### src/rtl/rgb_led_scheduler.sv
// Round-robin owner of a single RGB LED: per-owner PWM with a minimum hold of
// whole PWM periods and one dark PWM period between successive owners.
module rgb_led_scheduler #(
    parameter int unsigned N_REQ     = 3,
    parameter int unsigned PWM_BITS  = 4,
    parameter int unsigned HOLD_BITS = 4
) (
    input  logic                        clk,
    input  logic                        reset,
    input  logic [N_REQ-1:0]            req,
    input  logic [3*PWM_BITS*N_REQ-1:0] duty,
    output logic [N_REQ-1:0]            grant,
    output logic                        red,
    output logic                        green,
    output logic                        blue,
    output logic                        busy
);

    localparam int unsigned IDX_W    = $clog2(N_REQ);
    localparam int unsigned IDX_W1   = IDX_W + 1;
    localparam int unsigned DUTY_W   = 3 * PWM_BITS;
    localparam int unsigned HOLD_W   = HOLD_BITS + 1;
    localparam int unsigned HOLD_MAX = 1 << HOLD_BITS;
    localparam int unsigned PWM_MAX  = (1 << PWM_BITS) - 1;

    localparam logic [1:0] IDLE = 2'd0;
    localparam logic [1:0] SHOW = 2'd1;
    localparam logic [1:0] GAP  = 2'd2;

    logic [1:0]          state, state_d;
    logic [PWM_BITS-1:0] pwm_cnt, pwm_d;
    logic [HOLD_W-1:0]   hold_cnt, hold_d, hold_inc;
    logic [IDX_W-1:0]    ptr, ptr_d;
    logic [IDX_W-1:0]    owner, owner_d;
    logic [DUTY_W-1:0]   duty_q, duty_d;
    logic [N_REQ-1:0]    grant_d;
    logic                red_d, green_d, blue_d, show_d, pwm_end, others_req;

    logic                win_found;
    logic [IDX_W-1:0]    win;
    logic [IDX_W1-1:0]   idx;
    logic [DUTY_W-1:0]   duty_win, duty_own;

    // First requester at or after the rr pointer, wrapping
    always_comb begin
        win_found = 1'b0;
        win       = '0;
        idx       = '0;
        for (int i = 0; i < N_REQ; i++) begin
            idx = {1'b0, ptr} + IDX_W1'(i);
            if (idx >= IDX_W1'(N_REQ)) idx = idx - IDX_W1'(N_REQ);
            if (!win_found && req[idx[IDX_W-1:0]]) begin
                win_found = 1'b1;
                win       = idx[IDX_W-1:0];
            end
        end
    end

    // Duty words of the arbitration winner and of the current owner
    always_comb begin
        duty_win = '0;
        duty_own = '0;
        for (int i = 0; i < N_REQ; i++) begin
            if (win == IDX_W'(i))   duty_win = duty[DUTY_W*i +: DUTY_W];
            if (owner == IDX_W'(i)) duty_own = duty[DUTY_W*i +: DUTY_W];
        end
    end

    // Next-state logic
    always_comb begin
        state_d    = state;
        pwm_d      = pwm_cnt;
        hold_d     = hold_cnt;
        ptr_d      = ptr;
        owner_d    = owner;
        duty_d     = duty_q;
        grant_d    = grant;
        hold_inc   = hold_cnt + HOLD_W'(1);
        pwm_end    = (pwm_cnt == PWM_BITS'(PWM_MAX));
        others_req = |(req & ~grant);
        case (state)
            IDLE: begin
                pwm_d   = '0;
                hold_d  = '0;
                grant_d = '0;
                if (win_found) begin
                    state_d = SHOW;
                    owner_d = win;
                    grant_d = N_REQ'(1) << win;
                    duty_d  = duty_win;
                end
            end
            SHOW: begin
                pwm_d = pwm_cnt + PWM_BITS'(1);
                if (pwm_end) begin
                    hold_d = (hold_cnt == HOLD_W'(HOLD_MAX)) ? hold_cnt : hold_inc;
                    duty_d = duty_own;
                    // Release only once the minimum hold is met
                    if (hold_inc >= HOLD_W'(HOLD_MAX) && (!req[owner] || others_req)) begin
                        state_d = GAP;
                        grant_d = '0;
                        ptr_d   = (owner == IDX_W'(N_REQ - 1)) ? '0 : owner + IDX_W'(1);
                    end
                end
            end
            GAP: begin
                pwm_d = pwm_cnt + PWM_BITS'(1);
                if (pwm_end) begin
                    hold_d = '0;
                    if (win_found) begin
                        state_d = SHOW;
                        owner_d = win;
                        grant_d = N_REQ'(1) << win;
                        duty_d  = duty_win;
                    end else begin
                        state_d = IDLE;
                    end
                end
            end
            default: begin
                state_d = IDLE;
                grant_d = '0;
            end
        endcase
    end

    // Drive levels for the coming cycle, compared against the coming pwm phase
    always_comb begin
        show_d  = (state_d == SHOW);
        red_d   = show_d && (pwm_d < duty_d[DUTY_W-1 -: PWM_BITS]);
        green_d = show_d && (pwm_d < duty_d[2*PWM_BITS-1 -: PWM_BITS]);
        blue_d  = show_d && (pwm_d < duty_d[PWM_BITS-1:0]);
    end

    always_ff @(posedge clk or posedge reset) begin
        if (reset) begin
            state    <= IDLE;
            pwm_cnt  <= '0;
            hold_cnt <= '0;
            ptr      <= '0;
            owner    <= '0;
            duty_q   <= '0;
            grant    <= '0;
            red      <= 1'b0;
            green    <= 1'b0;
            blue     <= 1'b0;
            busy     <= 1'b0;
        end else begin
            state    <= state_d;
            pwm_cnt  <= pwm_d;
            hold_cnt <= hold_d;
            ptr      <= ptr_d;
            owner    <= owner_d;
            duty_q   <= duty_d;
            grant    <= grant_d;
            red      <= red_d;
            green    <= green_d;
            blue     <= blue_d;
            busy     <= (state_d != IDLE);
        end
    end

endmodule

### config.mk
export PLATFORM = asap7
export DESIGN_NAME = rgb_led_scheduler
export DESIGN_NICKNAME = d
export VERILOG_FILES = /design/src/rtl/rgb_led_scheduler.sv
export SDC_FILE = /design/constraint.sdc
export NUM_CORES = 1
export LEC_CHECK = 0
export ABC_AREA = 1
export BUFFER_PORTS_ARGS = -buffer_cell BUFx3_ASAP7_75t_R
export CORE_ASPECT_RATIO = 1.5
export CORE_MARGIN = 1
export CORE_UTILIZATION = 25
export CORNER = BC
export CTS_BUF_LIST = BUFx4_ASAP7_75t_R
export CTS_CLUSTER_DIAMETER = 25
export DETAILED_ROUTE_END_ITERATION = 6
export PLACE_DENSITY = 0.44
export SLEW_MARGIN = 15
export SYNTH_ARGS = -nofsm -noshare
export SYNTH_HDL_FRONTEND = slang
export SYNTH_SLANG_ARGS = --single-unit
### constraint.sdc
# times in ps, capacitances in fF
create_clock -name clk -period 320 [get_ports clk]
set_clock_uncertainty 15 [all_clocks]
set_input_delay 16 -clock clk [delete_from_list [all_inputs] [get_ports clk]]
set_output_delay 16 -clock clk [all_outputs]
set_load 2 [all_outputs]
==> metrics.csv, run 1 <==
stage,metric,value,unit
floorplanning,fp.dieH,19.22,um
pwr,p_per_area,14770,nW/um2
global_route,grt_max_degree,35,
finish,area_delta_synth_final,23.22,%
synth,synthSimpleGateAreaFrac,0.2824,
synth,ys_seq_area_frac,0.2608,
timing,min_period,309.9,ps
synth,synth_fa_ha_area_frac,0,
detailed_routing,vias_per_cell,6.011,
finish,drive_gt1_frac,0.2987,
synth,yosysWarnings,1,
timing,tns,0,ps
floorplanning,initial_core_util,0.2537,
timing,max_freq,3227,MHz
floorplanning,fp.dieW,13.48,um
clock_tree,cts.sinks,34,
finish,post-route-util,0.3127,
synth,synth-compound-area-share,0.3084,
detailed_routing,dr.pass1.iters,4,
floorplanning,ios,48,
critical_path,critPathMaxFanout,7,
detailed_routing,ant_nets,0,
floorplanning,rows,63,
synth,synthXorXnorAreaFrac,0.02774,
synth,synth_comb_area_leader,compound AO/OA/AOI/OAI gates,
clock_tree,clk_latency,43,ps
detailed_routing,drtIter0Drc,58,
timing,worst_pin_slew,232.1,ps
clock_tree,htree_levels,2,
finish,antennaDiodeCount,0,
placement,dpl.hpwl,1.039,mm
clock_tree,cts_tree,done,
detailed_routing,finalWirelength,1.373,mm
clock_tree,cts.clk_slew.worst_paths,18,ps
run,drv_cap,0,
critical_path,required,336,ps
timing,setup_violations,0,
global_route,grt_overflow,0,
floorplanning,coreArea,194.7,um2
synth,synth.cell_area,49.41,um2
floorplanning,die_area,259.0,um2
global_route,grt_pass1_wl,2.070,mm
critical_path,crit_arrival,326,ps
synth,netlist_instances,425,
timing,fin_crit_sh,0.9685,
placement,port_buffers,47,
clock_tree,clockBufferDepth,2,
global_route,grt_use_total,0.06577,
pwr,vdd_drop_max,2.428,mV
timing,hold_viol,0,
timing,drv_slew,0,
clock_tree,ctsRootBufferMaster,BUFx4,
run_status,run_status,"finished, final reports clean",
synth,ys_types,35,
pwr,p_leak,33.72,nW
timing,rsz0062_at_grt,false,
global_route,grt_pass1_vias,3896,
synth,ys_ff_latch,34,
detailed_routing,vias,3997,
critical_path,cp-start-kind,flop,
critical_path,crit_type,flop to flop,
placement,place.gp.congestion,0.5404,
worst_hold_path,min_path_type,primary input to flop,
synth,postSynthAreaPerCell,0.1163,um2
critical_path,cp-end-kind,flop,
clock_tree,numCtsBuffers,5,
timing,max_slew_margin,0.2747,
finish,layout.nets,579,
detailed_routing,wire_per_inst,2.065,um
detailed_routing,drc_errors,0,
[repair_timing]
| item | 4_1_cts | 5_1_grt |
|---|---|---|
| hold buffers | 27 | 0 |
| setup buffers | 0 | 10 |
| resized for setup | 0 | 4 |
| endpoints found under the hold margin | 12 | 0 |
| endpoints found under the setup margin | 0 | 3 |
[power breakdown]
part	switching, mW	internal, mW
combinational	0.286	0.239
sequential	0.0467	0.223
clock	0.0630	0.0415
[metrics by stage]
| step | cells | power (mW) | instance area [um2] | hold slack, ps | worst slack [ps] |
|---|---|---|---|---|---|
| after floorplan | 458 | 0.7209 | 50.86 | 18.89 | 35.02 |
| after global placement | 621 | 0.7807 | 57.17 | 25.62 | 18.02 |
| after detailed placement | 621 | 0.7837 | 57.17 | 26.25 | 15.39 |
| after CTS | 656 | 0.9044 | 59.85 | 0.04313 | 4.573 |
| after global routing | 665 | 0.9386 | 60.89 | 1.212 | 0.5804 |
| final | 665 | 0.8991 | 60.89 | 0.5730 | 10.07 |
[cells in the mapped netlist]
cell | number | share of area
BUFx12f | 3 | 0.016
AND2x2 | 20 | 0.035
BUFx2 | 7 | 0.010
AND3x1 | 10 | 0.018
AOI22x1 | 1 | 0.0030
OAI21x1 | 30 | 0.071
NOR2x1 | 45 | 0.080
AO221x1 | 2 | 0.0059
AND5x1 | 2 | 0.0047
BUFx6f | 3 | 0.0089
NOR3x1 | 2 | 0.0065
OA21x2 | 14 | 0.029
INVx1 | 79 | 0.070
NAND3x1 | 4 | 0.013
INVx8 | 1 | 0.0030
NAND2x1 | 46 | 0.081
OR4x2 | 1 | 0.0024
XOR2x1 | 6 | 0.021
TIEHIx1 | 1 | 0.00089
XOR2x2 | 2 | 0.0065
NAND3x2 | 1 | 0.0059
AO32x1 | 5 | 0.012
AOI211x1 | 2 | 0.0071
INVx2 | 4 | 0.0047
NOR2x2 | 4 | 0.012
NAND2x2 | 4 | 0.012
OR2x2 | 3 | 0.0053
OA211x2 | 9 | 0.021
OR5x1 | 2 | 0.0047
AO21x1 | 28 | 0.050
OR4x1 | 1 | 0.0021
DFFASRHQNx1 | 34 | 0.26
BUFx3 | 4 | 0.0071
AOI21x1 | 32 | 0.076
AO22x1 | 13 | 0.035
[cell type report]
cell class                 instances  area (um2)
clock buffer                       5      0.5103
clock inverter                     3      0.2041
fill                            1003       133.8
inverter                          84       3.835
multi-input combinational        289       30.56
sequential                        34       12.89
tap                              126       3.674
tie                               34       1.487
timing repair buffer              90       7.727
[worst max-delay path, cell delays in order, from the launching register on]
cell and delay (ps):
DFFASRHQNx1 44, BUFx6f 20, XOR2x1 24, NOR2x1 16, INVx2 8, NAND2x2 11, NAND2x1 8, OAI21x1 16
BUFx3 19, BUFx3 14, OAI21x1 7, NAND2x1 10, BUFx2 14, OAI21x1 10, AOI21x1 14, XOR2x2 26
NOR2x1 9, AOI21x1 9
[routing by layer]
metal | wire (um) | track usage
M5 | 41 | 0.01875
M6 | 0 | 0
M4 | 65 | 0.008692
M7 | 0 | 0
M3 | 781 | 0.1590
M2 | 484 | 0.1280
[cells in the final DEF, fill, tap and decap left out, drive strengths merged, types with 3 or more instances in the layout]
cell type / instances
INV: 87
TIEHI: 34
AO22: 13
AND2: 20
AO32: 5
NOR2: 49
NAND2: 50
AND3: 10
AOI21: 32
AO21: 28
NAND3: 5
OR2: 3
BUF: 95
XOR2: 8
OAI21: 30
OA211: 9
OA21: 14
DFFASRHQN: 34
[kinds of logic (layout without fill, tap and decap cells)]
| family | Yosys count | in the layout |
|---|---|---|
| simple gates | 145 | 145 |
| compound gates | 136 | 136 |
| buf+inv | 101 | 182 |
| flops | 34 | 34 |
| xor+xnor | 8 | 8 |
| other cells | 1 | 34 |
[final timing paths]
check	start	to	slack [ps]	cells after the start
max reg2reg	ptr[0]	red	10	17
max	ptr[0]	red	10	17
max in group asynchronous	reset	duty_q[1]	242	2
min in group asynchronous	reset	duty_q[3]	19	2
min	duty[13]	duty_q[1]	0.6	6
min reg2reg	hold_cnt[1]	hold_cnt[1]	26	1
[state kept, by name (all words and copies together) (netlist names)]
name	flops
duty_q	12
state	2
hold_cnt	5
blue	1
pwm_cnt	4
busy	1
green	1
red	1
ptr	2
owner	2
grant	3
(Power assumes the default switching activity.)
==> run 2: changes to the inputs <==
- BUFFER_PORTS_ARGS: -buffer_cell BUFx3_ASAP7_75t_R -> not set
- DONT_BUFFER_PORTS: not set -> 1
- PLACE_DENSITY: 0.44 -> 0.42
==> run 2 against run 1 <==
Net effect: combinational power up 2%; non-clock buffer count fell by 23; sequential cell count stayed put; global-route usage is 0.30 points higher.
==> metrics.csv, run 2 (same netlist as run 1, synthesis figures left out) <==
stage,metric,value,unit
pwr,vdd_drop_max,2.780,mV
global_route,grt_pass1_vias,3825,
finish,top_regs,"duty_q (12), hold_cnt (5), pwm_cnt (4)",
critical_path,worstPathCellList,"BUFx3, INVx8, NOR2x1, OR5x1, NAND2x1, BUFx6f, NOR2x2, NAND2x1, BUFx2, AOI21x1, OAI21x1, BUFx2, NOR2x1, OAI21x1, AOI21x1",
clock_tree,cts.clk_slew.worst_paths,18,ps
floorplanning,rows,63,
finish,drive_gt1_frac,0.2674,
pwr,p_leak,31.47,nW
critical_path,crit_type,flop to flop,
clock_tree,clockBufferDepth,2,
detailed_routing,drtIter0Drc,30,
finish,layout.nets,556,
worst_hold_path,min_path_type,primary input to flop,
placement,place.gp.congestion,0.5646,
clock_tree,cts_tree,done,
critical_path,cp-end-kind,flop,
detailed_routing,vias_per_cell,6.039,
global_route,grt_pass1_wl,2.124,mm
global_route,grt_overflow,0,
timing,max_slew_margin,0.2694,
run,drv_cap,0,
clock_tree,post_cts_resized,0,
critical_path,r2r_cells,15,
detailed_routing,wire_per_inst,2.192,um
critical_path,rrSetupSlack,11,ps
timing,fin_crit_sh,0.9671,
detailed_routing,drc_errors,0,
clock_tree,clk_latency,44,ps
placement,dpl.hpwl,1.070,mm
timing,worst_pin_slew,233.8,ps
run_status,run_status,"finished, final reports clean",
floorplanning,fp.dieH,19.22,um
global_route,grt_use_total,0.06877,
floorplanning,die_area,259.0,um2
finish,area_delta_synth_final,18.32,%
critical_path,crit_arrival,334,ps
finish,top_register,duty_q,
timing,rsz0062_at_grt,false,
critical_path,timing.rr.end,blue,
critical_path,reg2reg_from,ptr[0],
placement,port_buffers,0,
global_route,grt_max_degree,35,
detailed_routing,finalWirelength,1.407,mm
critical_path,slowest_stage,DFFASRHQNx1,
detailed_routing,dr.pass1.iters,3,
finish,largest_register_ffs,12,
finish,antennaDiodeCount,0,
floorplanning,ios,48,
critical_path,required,345,ps
timing,tns,0,ps
worst_hold_path,hold_depth,7,
floorplanning,fp.dieW,13.48,um
timing,setup_violations,0,
finish,layout_common_cells,"79 x INVx1, 54 x BUFx2, 46 x NAND2x1",
clock_tree,htree_levels,2,
worst_hold_path,hold_end,green,
floorplanning,coreArea,194.7,um2
placement,placed_area,53.61,um2
detailed_routing,vias,3877,
clock_tree,cts.sinks,34,
finish,design_area,58.47,um2
timing,min_period,309.5,ps
critical_path,critPathMaxFanout,9,
timing,drv_slew,0,
clock_tree,ctsRootBufferMaster,BUFx4,
finish,layout_commonest_cell,INVx1,
critical_path,critPathMaxStageDelay,48,ps
detailed_routing,ant_nets,0,
timing,max_freq,3231,MHz
worst_hold_path,min_from,duty[30],
pwr,p_per_area,15660,nW/um2
clock_tree,numCtsBuffers,5,
critical_path,cp-start-kind,flop,
timing,hold_viol,0,
floorplanning,initial_core_util,0.2537,
run 2: changes by cell type in the layout (fill, tap and decap cells not counted), sizes merged:
cell	change
BUF	-22
INV	-1
run 2: timing repair:
item | CTS | global route
endpoints found under the setup margin | 0 | 3
setup buffers | 0 | 1
hold endpoints to repair | 15 | 0
hold buffers | 54 | 0
run 2: report_power, final:
group,switching (mW),internal [mW]
registers,0.0447,0.223
logic,0.292,0.246
clock network,0.0615,0.0483
total,0.398,0.518
run 2: routing by layer:
metal,wire length (um),up-vias,share of wire,GRT usage
M3,752,172,0.53,0.1554
M6,0,0,0,0
M7,0,-,0,0
M5,76,0,0.054,0.02988
M1,-,1513,-,-
M2,480,2147,0.34,0.1298
M4,98,45,0.070,0.01769
run 2: area by class of cell:
type / instances / area [um2]
Clock buffer: 6 / 0.6124
Clock inverter: 2 / 0.1604
Fill cell: 1002 / 136.3
Inverter: 84 / 3.835
Multi-Input combinational cell: 289 / 30.56
Sequential cell: 34 / 12.89
Tap cell: 126 / 3.674
Tie cell: 34 / 1.487
Timing Repair Buffer: 67 / 5.249
run 2: worst max-delay path, delay by kind of cell (launching register included):
family,cells,cell delay [ps]
buf+inv,5,88
flops,1,48
compound gates,4,36
simple gates,6,109
run 2: through the flow:
| stage | std cells | setup WS [ps] | hold slack (ps) | util | total power [mW] |
|---|---|---|---|---|---|
| after floorplan | 458 | 35.02 | 18.89 | - | 0.7209 |
| after global placement | 579 | 14.38 | 21.48 | 0.2753 | 0.7519 |
| after detailed placement | 579 | 12.68 | 21.45 | 0.2753 | 0.7544 |
| after CTS | 641 | 4.317 | 0.05308 | 0.2995 | 0.9268 |
| after global routing | 642 | 0.3763 | 0.9253 | 0.3002 | 0.9583 |
| final | 642 | 10.54 | 0.3874 | 0.3002 | 0.9155 |
run 2: worst max path at each step:
| stage | cells past startpoint | slack, ps | start | to |
|---|---|---|---|---|
| floorplan | 15 | 35 | ptr[0] | blue |
| global placement | 11 | 14 | ptr[1] | green |
| detailed placement | 11 | 13 | ptr[1] | green |
| CTS | 12 | 4 | ptr[1] | blue |
| global route | 15 | 0.4 | ptr[0] | blue |
| finish | 15 | 11 | ptr[0] | blue |
==> run 3: changes to the inputs <==
- HOLD_SLACK_MARGIN: not set -> 2.0
==> run 3 against run 2 <==
Net effect: first-iteration DRC count is 50% higher; critical path depth increased by 3; total power down 0.13%; die area did not move; count of clock-buffer cells in the layout stayed put; global-route usage hardly changed; register-to-register slack worse by 2 ps; final cell count is 1.4% higher; sequential share of layout area decreased by 0.26 points; via count rose by 1.2%; routed wire length up 0.92%; hold slack improved by 3.0 ps; critical path type unchanged; highest routed layer unchanged.
==> metrics.csv, run 3 (same netlist as run 1, synthesis figures left out) <==
stage,metric,value,unit
critical_path,critPathMaxFanout,6,
detailed_routing,drtIter0Drc,45,
critical_path,crit_type,flop to flop,
floorplanning,coreArea,194.7,um2
pwr,p_leak,31.96,nW
clock_tree,cts.sinks,34,
timing,drv_slew,0,
critical_path,worstPathCellList,"BUFx4f, INVx8, NAND2x1, NOR2x1, NOR2x1, NAND2x2, NAND2x1, OAI21x1, BUFx3, OAI21x1, BUFx2, NAND2x1, OAI21x1, AOI21x1, BUFx2, XOR2x1, NOR2x1, AOI21x1",
worst_hold_path,min_path_type,primary input to flop,
global_route,grt_pass1_wl,2.140,mm
critical_path,critPathMaxStageDelay,50,ps
global_route,grt_use_total,0.06915,
pwr,power.total,914.3,uW
timing,max_slew_margin,0.2701,
detailed_routing,ant_nets,0,
detailed_routing,vias,3924,
critical_path,crit_buf_inv,5,
finish,largest_register_ffs,12,
timing,hold_viol,0,
clock_tree,htree_levels,2,
pwr,p_per_area,15460,nW/um2
finish,fillCellCount,1010,
detailed_routing,wire_per_inst,2.181,um
critical_path,reg2reg_from,ptr[0],
run,drv_cap,0,
global_route,grt_max_degree,35,
finish,antennaDiodeCount,0,
critical_path,crit_arrival,327,ps
critical_path,r2r_cells,18,
critical_path,cp-start-kind,flop,
finish,layout_commonest_cell,INVx1,
finish,area_delta_synth_final,19.71,%
floorplanning,fp.dieH,19.22,um
finish,drive_gt1_frac,0.2800,
pwr,p_seq_frac,0.293,
timing,setup_violations,0,
pwr,vdd_drop_max,2.801,mV
detailed_routing,vias_per_cell,6.028,
floorplanning,die_area,259.0,um2
placement,place.gp.congestion,0.5646,
timing,fin_crit_sh,0.9722,
global_route,grt_overflow,0,
timing,min_period,311.1,ps
floorplanning,ios,48,
worst_hold_path,hold_depth,7,
finish,top_regs,"duty_q (12), hold_cnt (5), pwm_cnt (4)",
floorplanning,initial_core_util,0.2537,
critical_path,cp-end-kind,flop,
clock_tree,cts_tree,done,
global_route,grt_pass1_vias,3888,
critical_path,slowest_stage,DFFASRHQNx1,
worst_hold_path,min_from,duty[29],
critical_path,required,336,ps
floorplanning,rows,63,
clock_tree,clk_latency,44,ps
finish,layout.nets,565,
timing,setup_ws,8.883,ps
finish,layout_common_cells,"79 x INVx1, 63 x BUFx2, 46 x NAND2x1",
critical_path,timing.rr.end,green,
pwr,comb_power_share,0.587,
global_route,m3_usage,0.1585,
pwr,intPower,516.5,uW
pwr,p_sw,397.8,uW
detailed_routing,finalWirelength,1.420,mm
clock_tree,cts.clk_slew.worst_paths,18,ps
critical_path,cp_top_family,buffers and inverters,
placement,port_buffers,0,
run_status,run_status,"finished, final reports clean",
worst_hold_path,hold_end,green,
clock_tree,ctsRootBufferMaster,BUFx4,
global_route,grt-busiest-layer,M3,
detailed_routing,drc_errors,0,
timing,worst_pin_slew,233.6,ps
finish,top_register,duty_q,
floorplanning,fp.dieW,13.48,um
global_route,use_m2,0.1287,
placement,dpl_worst_slack,12.68,ps
global_route,use_m4,0.01816,
critical_path,rrSetupSlack,9,ps
pwr,clkPwrFrac,0.120,
clock_tree,clockBufferDepth,2,
timing,max_freq,3214,MHz
timing,tns,0,ps
placement,dpl.hpwl,1.070,mm
detailed_routing,dr.pass1.iters,3,
clock_tree,numCtsBuffers,5,
pwr,p_sw_frac,0.4350,
-- run 3: tightest hold or removal path, cell delays in order --
cell	delay, ps
OA21x2	10
AOI211x1	9
AOI21x1	8
OAI21x1	12
NAND2x1	7
OAI21x1	7
AOI21x1	7
-- run 3: area by class of cell --
class,instances,area (um2),area share
inverter,84,3.835,0.06483
tie,34,1.487,0.02514
clock inverter,2,0.1604,0.002711
timing repair buffer,76,5.934,0.1003
multi-input combinational,289,30.56,0.5166
tap,126,3.674,0.06211
clock buffer,6,0.6124,0.01035
sequential,34,12.89,0.2179
-- run 3: how the worst max path moves through the flow --
stage	from	end	slack, ps	cells after the start
2_1_floorplan	ptr[0]	blue	35	15
3_3_place_gp	ptr[1]	green	14	11
3_5_place_dp	ptr[1]	green	13	11
4_1_cts	ptr[1]	green	1	16
5_1_grt	ptr[0]	green	-0.2	18
6_report	ptr[0]	green	9	18
-- run 3: layer usage --
metal	routed length, um	up-vias	part of all wire
M5	71	0	0.050
M1	-	1531	-
M4	93	45	0.065
M2	484	2187	0.34
M6	0	0	0
M7	0	-	0
M3	771	161	0.54
-- run 3: per-stage QoR --
step                  util  hold WS [ps]  cell area (um2)  cells
floorplan                -         18.89            50.86    458
global placement    0.2753         21.48            53.61    579
detailed placement  0.2753         21.45            53.61    579
CTS                 0.3025         2.066            58.90    649
global route        0.3038         2.441            59.15    651
finish              0.3038         3.355            59.15    651
-- run 3: power groups by stage --
| stage | registers (mW) | clock network [mW] | logic [mW] |
|---|---|---|---|
| 5_1_grt | 0.272 | 0.119 | 0.567 |
| 4_1_cts | 0.268 | 0.114 | 0.544 |
| 3_5_place_dp | 0.272 | 0 | 0.482 |
| 6_report | 0.268 | 0.110 | 0.537 |
| 2_1_floorplan | 0.267 | 0 | 0.454 |
| 3_3_place_gp | 0.272 | 0 | 0.480 |
-- run 3: repair_timing --
item,in CTS,in global routing
endpoints found under the hold margin,15,1
gates resized for setup,0,1
setup endpoints to repair,0,4
hold buffers,62,1
setup buffers,0,1
